==> src/rtl/dmem_arbiter.sv <==
// Arbitrates the single-port data memory between the CPU load/store path and the debug/loader port.
// Round-robin on ties, with a bounded debug burst lock followed by one forced CPU slot.
module dmem_arbiter #(
  parameter int unsigned ADDR_W   = 8,
  parameter int unsigned DATA_W   = 32,
  parameter int unsigned MAX_LOCK = 16
) (
  input  logic              clk,
  input  logic              reset,
  input  logic              cpu_req_i,
  input  logic              cpu_we_i,
  input  logic [ADDR_W-1:0] cpu_addr_i,
  input  logic [DATA_W-1:0] cpu_wdata_i,
  output logic              cpu_gnt_o,
  output logic              cpu_stall_o,
  output logic              cpu_rvalid_o,
  output logic [DATA_W-1:0] cpu_rdata_o,
  input  logic              dbg_req_i,
  input  logic              dbg_we_i,
  input  logic [ADDR_W-1:0] dbg_addr_i,
  input  logic [DATA_W-1:0] dbg_wdata_i,
  input  logic              dbg_lock_i,
  output logic              dbg_gnt_o,
  output logic              dbg_rvalid_o,
  output logic [DATA_W-1:0] dbg_rdata_o,
  output logic              mem_we_o,
  output logic [ADDR_W-1:0] mem_addr_o,
  output logic [DATA_W-1:0] mem_wd_o,
  input  logic [DATA_W-1:0] mem_rd_i
);

  localparam int unsigned        CNT_W   = $clog2(MAX_LOCK + 1);
  localparam logic [CNT_W-1:0]   CNT_MAX = CNT_W'(MAX_LOCK);

  typedef enum logic [1:0] {
    ST_ARB       = 2'd0,
    ST_DBG_LOCK  = 2'd1,
    ST_CPU_FORCE = 2'd2
  } st_e;

  typedef enum logic {
    OWN_CPU = 1'b0,
    OWN_DBG = 1'b1
  } own_e;

  st_e              st_q, st_d;
  own_e             owner_q, owner_d;
  logic [CNT_W-1:0] lock_cnt_q, lock_cnt_d;
  logic             cpu_gnt, dbg_gnt;
  logic             cpu_rvalid_q;
  logic             dbg_rvalid_q;
  logic [DATA_W-1:0] cpu_rdata_q;
  logic [DATA_W-1:0] dbg_rdata_q;

  // Grant decision and next state; grants are forced low while reset is held
  always_comb begin
    st_d       = st_q;
    owner_d    = owner_q;
    lock_cnt_d = lock_cnt_q;
    cpu_gnt    = 1'b0;
    dbg_gnt    = 1'b0;
    case (st_q)
      ST_ARB: begin
        if (cpu_req_i && dbg_req_i) begin
          cpu_gnt = (owner_q == OWN_DBG);
          dbg_gnt = (owner_q == OWN_CPU);
        end else begin
          cpu_gnt = cpu_req_i;
          dbg_gnt = dbg_req_i;
        end
        if (cpu_gnt) owner_d = OWN_CPU;
        if (dbg_gnt) begin
          owner_d = OWN_DBG;
          if (dbg_lock_i) begin
            lock_cnt_d = CNT_W'(1);
            st_d       = (MAX_LOCK <= 1) ? ST_CPU_FORCE : ST_DBG_LOCK;
          end
        end
      end
      ST_DBG_LOCK: begin
        dbg_gnt = dbg_req_i;
        if (dbg_gnt) lock_cnt_d = lock_cnt_q + CNT_W'(1);
        // The grant that fills the budget hands the next slot to the CPU
        if (dbg_gnt && (lock_cnt_d >= CNT_MAX)) st_d = ST_CPU_FORCE;
        else if (!dbg_lock_i)                    st_d = ST_ARB;
      end
      ST_CPU_FORCE: begin
        cpu_gnt    = cpu_req_i;
        owner_d    = OWN_CPU;
        lock_cnt_d = '0;
        st_d       = ST_ARB;
      end
      default: st_d = ST_ARB;
    endcase
    if (reset) begin
      cpu_gnt = 1'b0;
      dbg_gnt = 1'b0;
    end
  end

  // Memory port follows the granted requester, idle-zero otherwise
  always_comb begin
    mem_we_o   = 1'b0;
    mem_addr_o = '0;
    mem_wd_o   = '0;
    if (cpu_gnt) begin
      mem_we_o   = cpu_we_i;
      mem_addr_o = cpu_addr_i;
      mem_wd_o   = cpu_wdata_i;
    end else if (dbg_gnt) begin
      mem_we_o   = dbg_we_i;
      mem_addr_o = dbg_addr_i;
      mem_wd_o   = dbg_wdata_i;
    end
  end

  always_ff @(posedge clk or posedge reset) begin
    if (reset) begin
      st_q         <= ST_ARB;
      owner_q      <= OWN_DBG;
      lock_cnt_q   <= '0;
      cpu_rvalid_q <= 1'b0;
      dbg_rvalid_q <= 1'b0;
      cpu_rdata_q  <= '0;
      dbg_rdata_q  <= '0;
    end else begin
      st_q         <= st_d;
      owner_q      <= owner_d;
      lock_cnt_q   <= lock_cnt_d;
      cpu_rvalid_q <= cpu_gnt && !cpu_we_i;
      dbg_rvalid_q <= dbg_gnt && !dbg_we_i;
      if (cpu_gnt && !cpu_we_i) cpu_rdata_q <= mem_rd_i;
      if (dbg_gnt && !dbg_we_i) dbg_rdata_q <= mem_rd_i;
    end
  end

  assign cpu_gnt_o    = cpu_gnt;
  assign dbg_gnt_o    = dbg_gnt;
  assign cpu_stall_o  = cpu_req_i && !cpu_gnt;
  assign cpu_rvalid_o = cpu_rvalid_q;
  assign dbg_rvalid_o = dbg_rvalid_q;
  assign cpu_rdata_o  = cpu_rdata_q;
  assign dbg_rdata_o  = dbg_rdata_q;

endmodule

==> config.mk <==
export PLATFORM = asap7
export DESIGN_NAME = dmem_arbiter
export DESIGN_NICKNAME = d
export VERILOG_FILES = /design/src/rtl/dmem_arbiter.sv
export SDC_FILE = /design/constraint.sdc
export NUM_CORES = 1
export LEC_CHECK = 0
export ABC_AREA = 1
export BUFFER_PORTS_ARGS = -buffer_cell BUFx4_ASAP7_75t_R
export CORE_UTILIZATION = 40
export CORNER = BC
export CTS_BUF_LIST = BUFx2_ASAP7_75t_R
export CTS_CLUSTER_DIAMETER = 30
export DETAILED_ROUTE_END_ITERATION = 12
export PLACE_DENSITY_LB_ADDON = 0.3
export SLEW_MARGIN = 25
export SYNTH_ARGS = -nofsm -noshare
export SYNTH_HDL_FRONTEND = slang
export SYNTH_SLANG_ARGS = --single-unit
==> constraint.sdc <==
# times in ps, capacitances in fF
create_clock -name clk -period 410 [get_ports clk]
set_input_delay 82 -clock clk [delete_from_list [all_inputs] [get_ports clk]]
set_output_delay 82 -clock clk [all_outputs]
set_load 2 [all_outputs]
==> results.py, run 1 <==
metrics = {
    "power": {
        "power_mw": 1.059,
        "pwr_density_cell_nw_per_um2": 10890,
        "leakagePower_nw": 48.43,
        "vdd_drop_max_mv": 2.426,
    },
    "synthesis": {
        "synth.area.top_cells": "DFFASRHQNx1 (41%), NOR2x1 (15%), AOI21x1 (12%), INVx1 (9.8%), NOR3x1 (7.1%)",
        "synth.most_common_cell": "INVx1",
        "avgSynthCellArea_um2": 0.1232,
        "synth_comb_area_leader": "simple AND/OR/NAND/NOR gates",
        "syn_inst": 552,
        "syn_area_um2": 67.99,
        "synth-main-ff-cell": "DFFASRHQNx1",
        "synthAdderAreaFrac": 0,
        "synthXorXnorAreaFrac": 0.002359,
        "synthArstFlopShare": 1.000,
        "yosysTopAreaCell": "DFFASRHQNx1",
        "synth.top_cell.area_share": 0.4126,
        "yosysSeqAreaShare": 0.4126,
        "synthTopCellsByCount": "INVx1 (152), NOR2x1 (115), DFFASRHQNx1 (74)",
        "yosysWarnings": 1,
        "synthSimpleGateAreaFrac": 0.2610,
        "synth.distinct_cells": 21,
        "ys_seq_elements": 74,
        "synth_compound_area_frac": 0.1917,
    },
    "timing": {
        "fin_hold_ws_ps": 43.72,
        "fin_worst_skew_ps": 3.798,
        "fin_setup_tns_ps": 0,
        "post-route-period-util": 0.8578,
        "tightest_slew_ps": 138.0,
        "period_minus_slack_ps": 351.7,
        "relSlewSlack": 0.5688,
        "setup_violations": 0,
        "rsz0062_at_grt": "false",
        "drv_slew": 0,
        "timing.final.hold_violations": 0,
        "clock.fmax_mhz": 2843,
    },
    "layout": {
        "fill_cells": 875,
        "diodes": 0,
        "syn_to_final_growth_pct": 42.98,
        "final_nets": 964,
        "drive_gt1_frac": 0.3121,
        "final_core_util": 0.5910,
    },
    "critical_path": {
        "cp-start-kind": "register",
        "required_ps": 328,
        "path_max_fanout": 15,
        "endpoint_kind": "primary output",
        "setup.worst_path.class": "register to primary output",
        "critPathArrivalTime_ps": 270,
    },
    "clock_network": {
        "cts_setup_buffers": 0,
        "htree_levels": 3,
        "cts_tree": "done",
        "cts_root_buf": "BUFx2",
        "cts_buffer_depth": 2,
        "numCtsBuffers": 9,
        "cts_resized": 0,
        "cts_sinks": 74,
        "cts_hold_buf": 0,
        "clk_latency_ps": 48,
        "clk_transition_reported_paths_ps": 27,
    },
    "floorplanning": {
        "die_w_um": 15.04,
        "num_rows": 47,
        "die-area_um2": 226.1,
        "die_h_um": 15.04,
        "start_util": 0.4134,
        "io_pins": 229,
        "core-area_um2": 164.5,
    },
    "routing": {
        "route.detailed.drc": 0,
        "drt-wirelength-per-cell_um": 1.848,
        "drtPass1Iterations": 3,
        "drt_iter0_markers": 135,
        "wirelength_um": 1743,
        "routed_via_density": 5.890,
        "vias": 5554,
        "antenna_left": 0,
    },
    "global_routing": {
        "grt_max_degree": 75,
        "grt_pass1_wl_um": 2767,
        "grt_pass1_vias": 5511,
        "grt_overflow": 0,
        "grtUsageTotal": 0.09560,
    },
    "run": {
        "cap_violations": 0,
    },
    "outcome": {
        "outcome": "finished clean",
    },
    "placed_design": {
        "dp_hpwl_um": 1421,
        "port-buffer-count": 228,
        "place.gp.congestion": 0.5635,
    },
    "min_path": {
        "hold_class": "register to register",
    },
}
-- kinds of logic after synthesis --
kind of cell / count (synthesis)
XOR/XNOR: 1
AO/OA/AOI/OAI: 122
buffers and inverters: 183
flip-flops: 74
other: 1
AND/OR/NAND/NOR: 171
-- per-layer routing --
| layer | routed length [µm] | vias up | track usage |
|---|---|---|---|
| M3 | 866 | 386 | 0.1969 |
| M7 | 0 | - | 0 |
| M4 | 152 | 176 | 0.03497 |
| M5 | 163 | 0 | 0.04922 |
| M6 | 0 | 0 | 0 |
| M2 | 561 | 2841 | 0.1872 |
| M1 | - | 2151 | - |
-- sequential cells by signal, indices dropped and copies added, names as in the netlist --
name,cells
cpu_rvalid_o,1
cpu_rdata_o,32
dbg_rdata_o,32
lock_cnt_q,5
owner_q,1
dbg_rvalid_o,1
st_q,2
-- placed cells by master (no fill, tap or decap) --
cell type      n
BUFx2          9
BUFx4        228
BUFx3         10
INVx3          1
INVx1        151
INVx4          2
NOR2x2         2
DFFASRHQNx1   74
AOI21x1       70
XOR2x2         1
NAND3x2        1
AO22x1         1
AND4x1         4
AND2x2         3
INVx2          4
NAND3x1        3
AO21x1        42
NOR2x1       114
OA21x2         1
BUFx6f         2
OAI22x1        1
TIEHIx1       74
NOR3x1        30
OAI21x1        7
NAND2x2        1
NAND2x1       13
-- where the power goes --
group          leakage [nW]  internal, mW  total (mW)  switching [mW]
logic                  38.9         0.257       0.534           0.277
clock network         0.669        0.0361       0.132          0.0956
registers              8.90         0.359       0.393          0.0336
total                  48.4         0.652        1.06           0.406
-- final timing paths --
| kind | slack (ps) | startpoint | end | cells past startpoint |
|---|---|---|---|---|
| worst max register to register | 104 | st_q[0] | cpu_rdata_o[24] | 7 |
| max in group asynchronous | 310 | reset | owner_q | 3 |
| min in group asynchronous | 59 | reset | lock_cnt_q[4] | 3 |
| worst max-delay path | 58 | st_q[1] | mem_addr_o[2] | 7 |
| worst min register to register | 44 | lock_cnt_q[3] | lock_cnt_q[3] | 1 |
| worst min-delay path | 44 | lock_cnt_q[3] | lock_cnt_q[3] | 1 |
-- layout make-up --
| type | instances | area, µm² | area share |
|---|---|---|---|
| Tie cell | 74 | 3.237 | 0.03330 |
| Clock buffer | 9 | 0.6561 | 0.006750 |
| Tap cell | 94 | 2.741 | 0.02820 |
| Multi-Input combinational cell | 294 | 31.00 | 0.3189 |
| Inverter | 152 | 6.663 | 0.06855 |
| Timing Repair Buffer | 240 | 24.44 | 0.2514 |
| Clock inverter | 6 | 0.4228 | 0.004350 |
| Sequential cell | 74 | 28.05 | 0.2886 |
-- worst max-delay path: stages (launching register included) --
cell and delay (ps):
DFFASRHQNx1 60, NAND2x1 23, NOR2x1 22, NAND2x2 29
BUFx3 35, NOR2x1 12, AO21x1 17, BUFx4 20
-- stage by stage --
step	cells	setup slack, ps	instance area (µm²)
after floorplan	625	47.95	71.19
after global placement	928	77.76	96.13
after detailed placement	928	72.64	96.13
after CTS	943	54.52	97.20
after global routing	943	41.90	97.20
final	943	58.31	97.20
Note: power is estimated with default switching activity, not from simulation.
==> run 2, diff against run 1 <==
Settings changed: MAX_ROUTING_LAYER from default to M5.
==> results.py, run 2 (synthesis results as in run 1) <==
metrics = {
    "clock_network": {
        "cts_root_buf": "BUFx2",
        "cts_setup_buffers": 0,
        "clk_transition_reported_paths_ps": 27,
        "cts_buffer_depth": 2,
        "cts_hold_buf": 0,
        "clk_latency_ps": 48,
        "cts_sinks": 74,
        "numCtsBuffers": 9,
        "cts_tree": "done",
        "cts_resized": 0,
        "htree_levels": 3,
    },
    "critical_path": {
        "setup.worst_path.class": "register to primary output",
        "r2r_slack_ps": 111,
        "r2r_cells": 8,
        "reg2reg_from": "st_q[1]",
        "setup.worst_path.end": "dbg_gnt_o",
        "critPathArrivalTime_ps": 270,
        "cp-start-kind": "register",
        "rr_endpoint": "dbg_rdata_o[7]",
        "required_ps": 328,
        "cp-startpoint": "st_q[1]",
        "endpoint_kind": "primary output",
        "path_max_fanout": 16,
    },
    "floorplanning": {
        "die_w_um": 15.04,
        "core-area_um2": 164.5,
        "die-area_um2": 226.1,
        "start_util": 0.4134,
        "num_rows": 47,
        "io_pins": 229,
        "die_h_um": 15.04,
    },
    "timing": {
        "drv_slew": 0,
        "post-route-period-util": 0.8596,
        "clock.fmax_mhz": 2837,
        "rsz0062_at_grt": "false",
        "fin_setup_tns_ps": 0,
        "setup_violations": 0,
        "finalWorstSetupSlack_ps": 57.56,
        "tightest_slew_ps": 159.0,
        "relSlewSlack": 0.5031,
        "timing.final.hold_violations": 0,
        "fin_worst_skew_ps": 4.307,
        "period_minus_slack_ps": 352.4,
    },
    "global_routing": {
        "grt_pass1_wl_um": 2776,
        "grt_overflow": 0,
        "grt_pass1_vias": 5518,
        "grt_max_degree": 75,
        "grtUsageTotal": 0.1259,
    },
    "routing": {
        "wl_m4_um": 167,
        "drt_iter0_markers": 118,
        "drt-wirelength-per-cell_um": 1.868,
        "antenna_left": 0,
        "vias": 5579,
        "route.detailed.drc": 0,
        "wl_m3_um": 832,
        "dr.max_layer_used": "M5",
        "drtPass1Iterations": 4,
        "wl_m2_um": 574,
        "wirelength_um": 1760,
        "routed_via_density": 5.923,
    },
    "placed_design": {
        "port-buffer-count": 228,
        "pre_cts_slack_ps": 73.88,
        "dp_hpwl_um": 1422,
        "place.gp.congestion": 0.6008,
    },
    "layout": {
        "final_nets": 963,
        "drive_gt1_frac": 0.3113,
        "fill_cells": 908,
        "final_common_cell": "BUFx4",
        "diodes": 0,
        "mostFrequentLayoutCells": "BUFx4 (228), INVx1 (151), NOR2x1 (114)",
        "final_core_util": 0.5910,
        "syn_to_final_growth_pct": 42.98,
    },
    "power": {
        "netSwitchingFraction": 0.3823,
        "p_sw_uw": 404.6,
        "p_int_uw": 653.7,
        "pwr-share-clk": 0.123,
        "comb_power_share": 0.505,
        "leakagePower_nw": 48.51,
        "vdd_drop_max_mv": 2.923,
        "sequentialPowerShare": 0.371,
        "pwr_density_cell_nw_per_um2": 10890,
    },
    "run": {
        "cap_violations": 0,
    },
    "outcome": {
        "outcome": "finished clean",
    },
    "min_path": {
        "hold_class": "register to register",
    },
}
-- run 2: cell types whose count changed in the layout (fill, tap and decap cells not counted) --
cell,change
BUFx3,-3
INVx3,-1
INVx2,+1
BUFx6f,+2
BUFx2,+1
INVx4,-1
-- run 2: worst min path at each step --
stage	startpoint	endpoint	slack, ps	cells past startpoint
2_1_floorplan	lock_cnt_q[3]	lock_cnt_q[3]	41	1
3_3_place_gp	lock_cnt_q[3]	lock_cnt_q[3]	43	1
3_5_place_dp	lock_cnt_q[3]	lock_cnt_q[3]	43	1
4_1_cts	lock_cnt_q[3]	lock_cnt_q[3]	44	1
5_1_grt	mem_rd_i[6]	cpu_rdata_o[6]	44	3
6_report	lock_cnt_q[3]	lock_cnt_q[3]	44	1
-- run 2: stage by stage --
step	std cells	instance area (µm²)	hold slack, ps	total power, mW
2_1_floorplan	625	71.19	41.18	0.7123
3_3_place_gp	927	96.16	42.97	0.9332
3_5_place_dp	927	96.16	43.22	0.9400
4_1_cts	942	97.20	43.89	1.067
5_1_grt	942	97.20	44.10	1.100
6_report	942	97.20	43.78	1.058
-- run 2: layout make-up --
class                           instances  area [µm²]  area share
Multi-Input combinational cell        294       31.00      0.3189
Sequential cell                        74       28.05      0.2886
Timing Repair Buffer                  239       24.47      0.2517
Inverter                              152       6.663     0.06855
Tie cell                               74       3.237     0.03330
Tap cell                               94       2.741     0.02820
Clock buffer                           10      0.7290    0.007500
Clock inverter                          5      0.3208    0.003300
-- run 2: power groups by stage --
| stage | registers (mW) | logic [mW] | clock network, mW |
|---|---|---|---|
| finish | 0.393 | 0.535 | 0.131 |
| CTS | 0.393 | 0.540 | 0.134 |
| global route | 0.397 | 0.562 | 0.142 |
| floorplan | 0.391 | 0.321 | 0 |
| detailed placement | 0.402 | 0.538 | 0 |
| global placement | 0.401 | 0.533 | 0 |
-- run 2: per-layer routing --
metal / vias up / GRT usage
M4: 179 / 0.04001
M5: 0 / 0.05429
M1: 2149 / -
M3: 408 / 0.1903
M2: 2843 / 0.1917
M6: 0 / -
M7: - / -
-- run 2: critical path: stages, from the launching register on --
cell	delay [ps]
DFFASRHQNx1	60
NAND2x1	23
NOR2x1	22
NAND2x2	36
BUFx3	41
INVx1	11
BUFx4	21
==> run 3, diff against run 2 <==
Settings changed: BUFFER_PORTS_ARGS -buffer_cell BUFx4_ASAP7_75t_R to default, DONT_BUFFER_PORTS from default to 1.
==> results.py, run 3 (synthesis results as in run 1) <==
metrics = {
    "critical_path": {
        "r2r_cells": 6,
        "cp-start-kind": "register",
        "endpoint_kind": "primary output",
        "setup.worst_path.class": "register to primary output",
        "critPathArrivalTime_ps": 269,
        "path_max_fanout": 30,
        "required_ps": 328,
    },
    "power": {
        "pwr-share-clk": 0.157,
        "comb_power_share": 0.389,
        "pwr_density_cell_nw_per_um2": 11740,
        "netSwitchingFraction": 0.4283,
        "vdd_drop_max_mv": 2.110,
        "sequentialPowerShare": 0.454,
        "leakagePower_nw": 29.72,
        "power_uw": 865.5,
        "p_sw_uw": 370.7,
        "p_int_uw": 494.8,
    },
    "global_routing": {
        "grt_pass1_vias": 4381,
        "grt_pass1_wl_um": 2362,
        "grtUsageTotal": 0.1079,
        "grt_overflow": 0,
        "grt_max_degree": 75,
    },
    "clock_network": {
        "cts_tree": "done",
        "cts_setup_buffers": 0,
        "clk_transition_reported_paths_ps": 27,
        "cts_root_buf": "BUFx2",
        "htree_levels": 3,
        "cts_buffer_depth": 2,
        "cts_hold_buf": 0,
        "clk_latency_ps": 48,
        "cts_sinks": 74,
        "cts_resized": 0,
        "numCtsBuffers": 9,
    },
    "floorplanning": {
        "die_w_um": 15.04,
        "num_rows": 47,
        "io_pins": 229,
        "start_util": 0.4134,
        "die-area_um2": 226.1,
        "die_h_um": 15.04,
        "core-area_um2": 164.5,
    },
    "layout": {
        "drive_gt1_frac": 0.05502,
        "final_nets": 732,
        "diodes": 0,
        "mostFrequentLayoutCells": "INVx1 (151), NOR2x1 (114), DFFASRHQNx1 (74), TIEHIx1 (74), AOI21x1 (70)",
        "syn_to_final_growth_pct": 8.406,
        "final_common_cell": "INVx1",
        "final_cell_area_um2": 73.70,
        "final_cells": 712,
    },
    "min_path": {
        "min_path_cells": 2,
        "hold_class": "primary input to register",
    },
    "timing": {
        "relSlewSlack": 0.3882,
        "tightest_slew_ps": 195.8,
        "period_minus_slack_ps": 350.9,
        "rsz0062_at_grt": "false",
        "setup_violations": 0,
        "fin_worst_skew_ps": 4.653,
        "finalWorstSetupSlack_ps": 59.11,
        "drv_slew": 0,
        "fin_setup_tns_ps": 0,
        "timing.final.hold_violations": 0,
        "clock.fmax_mhz": 2850,
        "post-route-period-util": 0.8558,
    },
    "placed_design": {
        "pre_cts_slack_ps": 106.6,
        "dp_hpwl_um": 1204,
        "post_dp_cell_area_um2": 72.56,
        "place_inst": 696,
        "place.gp.congestion": 0.6104,
        "port-buffer-count": 0,
    },
    "routing": {
        "drt_iter0_markers": 106,
        "vias": 4606,
        "drt-wirelength-per-cell_um": 2.184,
        "route.detailed.drc": 0,
        "drtPass1Iterations": 2,
        "wirelength_um": 1555,
        "antenna_left": 0,
        "routed_via_density": 6.469,
    },
    "run": {
        "cap_violations": 0,
    },
    "outcome": {
        "outcome": "finished clean",
    },
}
## run 3: cell types whose count changed in the layout (fill, tap and decap cells not counted), sizes merged
cell,before,now
BUF,249,18
INV,157,158
## run 3: worst max-delay path, cell delays in order (launching register included)
cell	delay (ps)
DFFASRHQNx1	61
NAND2x1	24
NOR2x1	22
NAND2x2	31
BUFx6f	30
NOR2x1	13
AO21x1	22
## run 3: area by class of cell
type / count / area (µm²)
fillers: 877 / 90.76
multi-input cells: 294 / 31.00
flip-flops and latches: 74 / 28.05
inverters: 152 / 6.663
tie cells: 74 / 3.237
well taps: 94 / 2.741
repair buffers: 8 / 0.8748
clock buffers: 10 / 0.7290
clock inverters: 6 / 0.4082
## run 3: routing by layer
metal | global-route usage | wire [µm] | up-vias
M2 | 0.1632 | 501 | 2400
M5 | 0.04379 | 176 | 0
M3 | 0.1551 | 686 | 342
M7 | - | 0 | -
M1 | - | - | 1688
M6 | - | 0 | 0
M4 | 0.04871 | 191 | 176
## run 3: worst paths after layout
check | startpoint | endpoint | slack, ps
max | st_q[1] | mem_wd_o[19] | 59
max reg2reg | st_q[0] | cpu_rdata_o[25] | 144
min in group asynchronous | reset | cpu_rdata_o[3] | 38
max in group asynchronous | reset | dbg_rdata_o[29] | 306
min | mem_rd_i[4] | cpu_rdata_o[4] | 30
min reg2reg | lock_cnt_q[3] | lock_cnt_q[3] | 43
## run 3: power by group through the flow
stage               registers, mW  logic [mW]  clock network, mW
CTS                         0.393       0.341              0.139
detailed placement          0.402       0.339                  0
global route                0.397       0.356              0.148
floorplan                   0.391       0.321                  0
global placement            0.401       0.336                  0
finish                      0.393       0.337              0.136
## run 3: per-stage QoR
step / hold WS, ps / util
CTS: 26.87 / 0.4481
global placement: 42.94 / 0.4412
detailed placement: 42.89 / 0.4412
global route: 23.36 / 0.4481
finish: 29.72 / 0.4481
floorplan: 41.18 / -
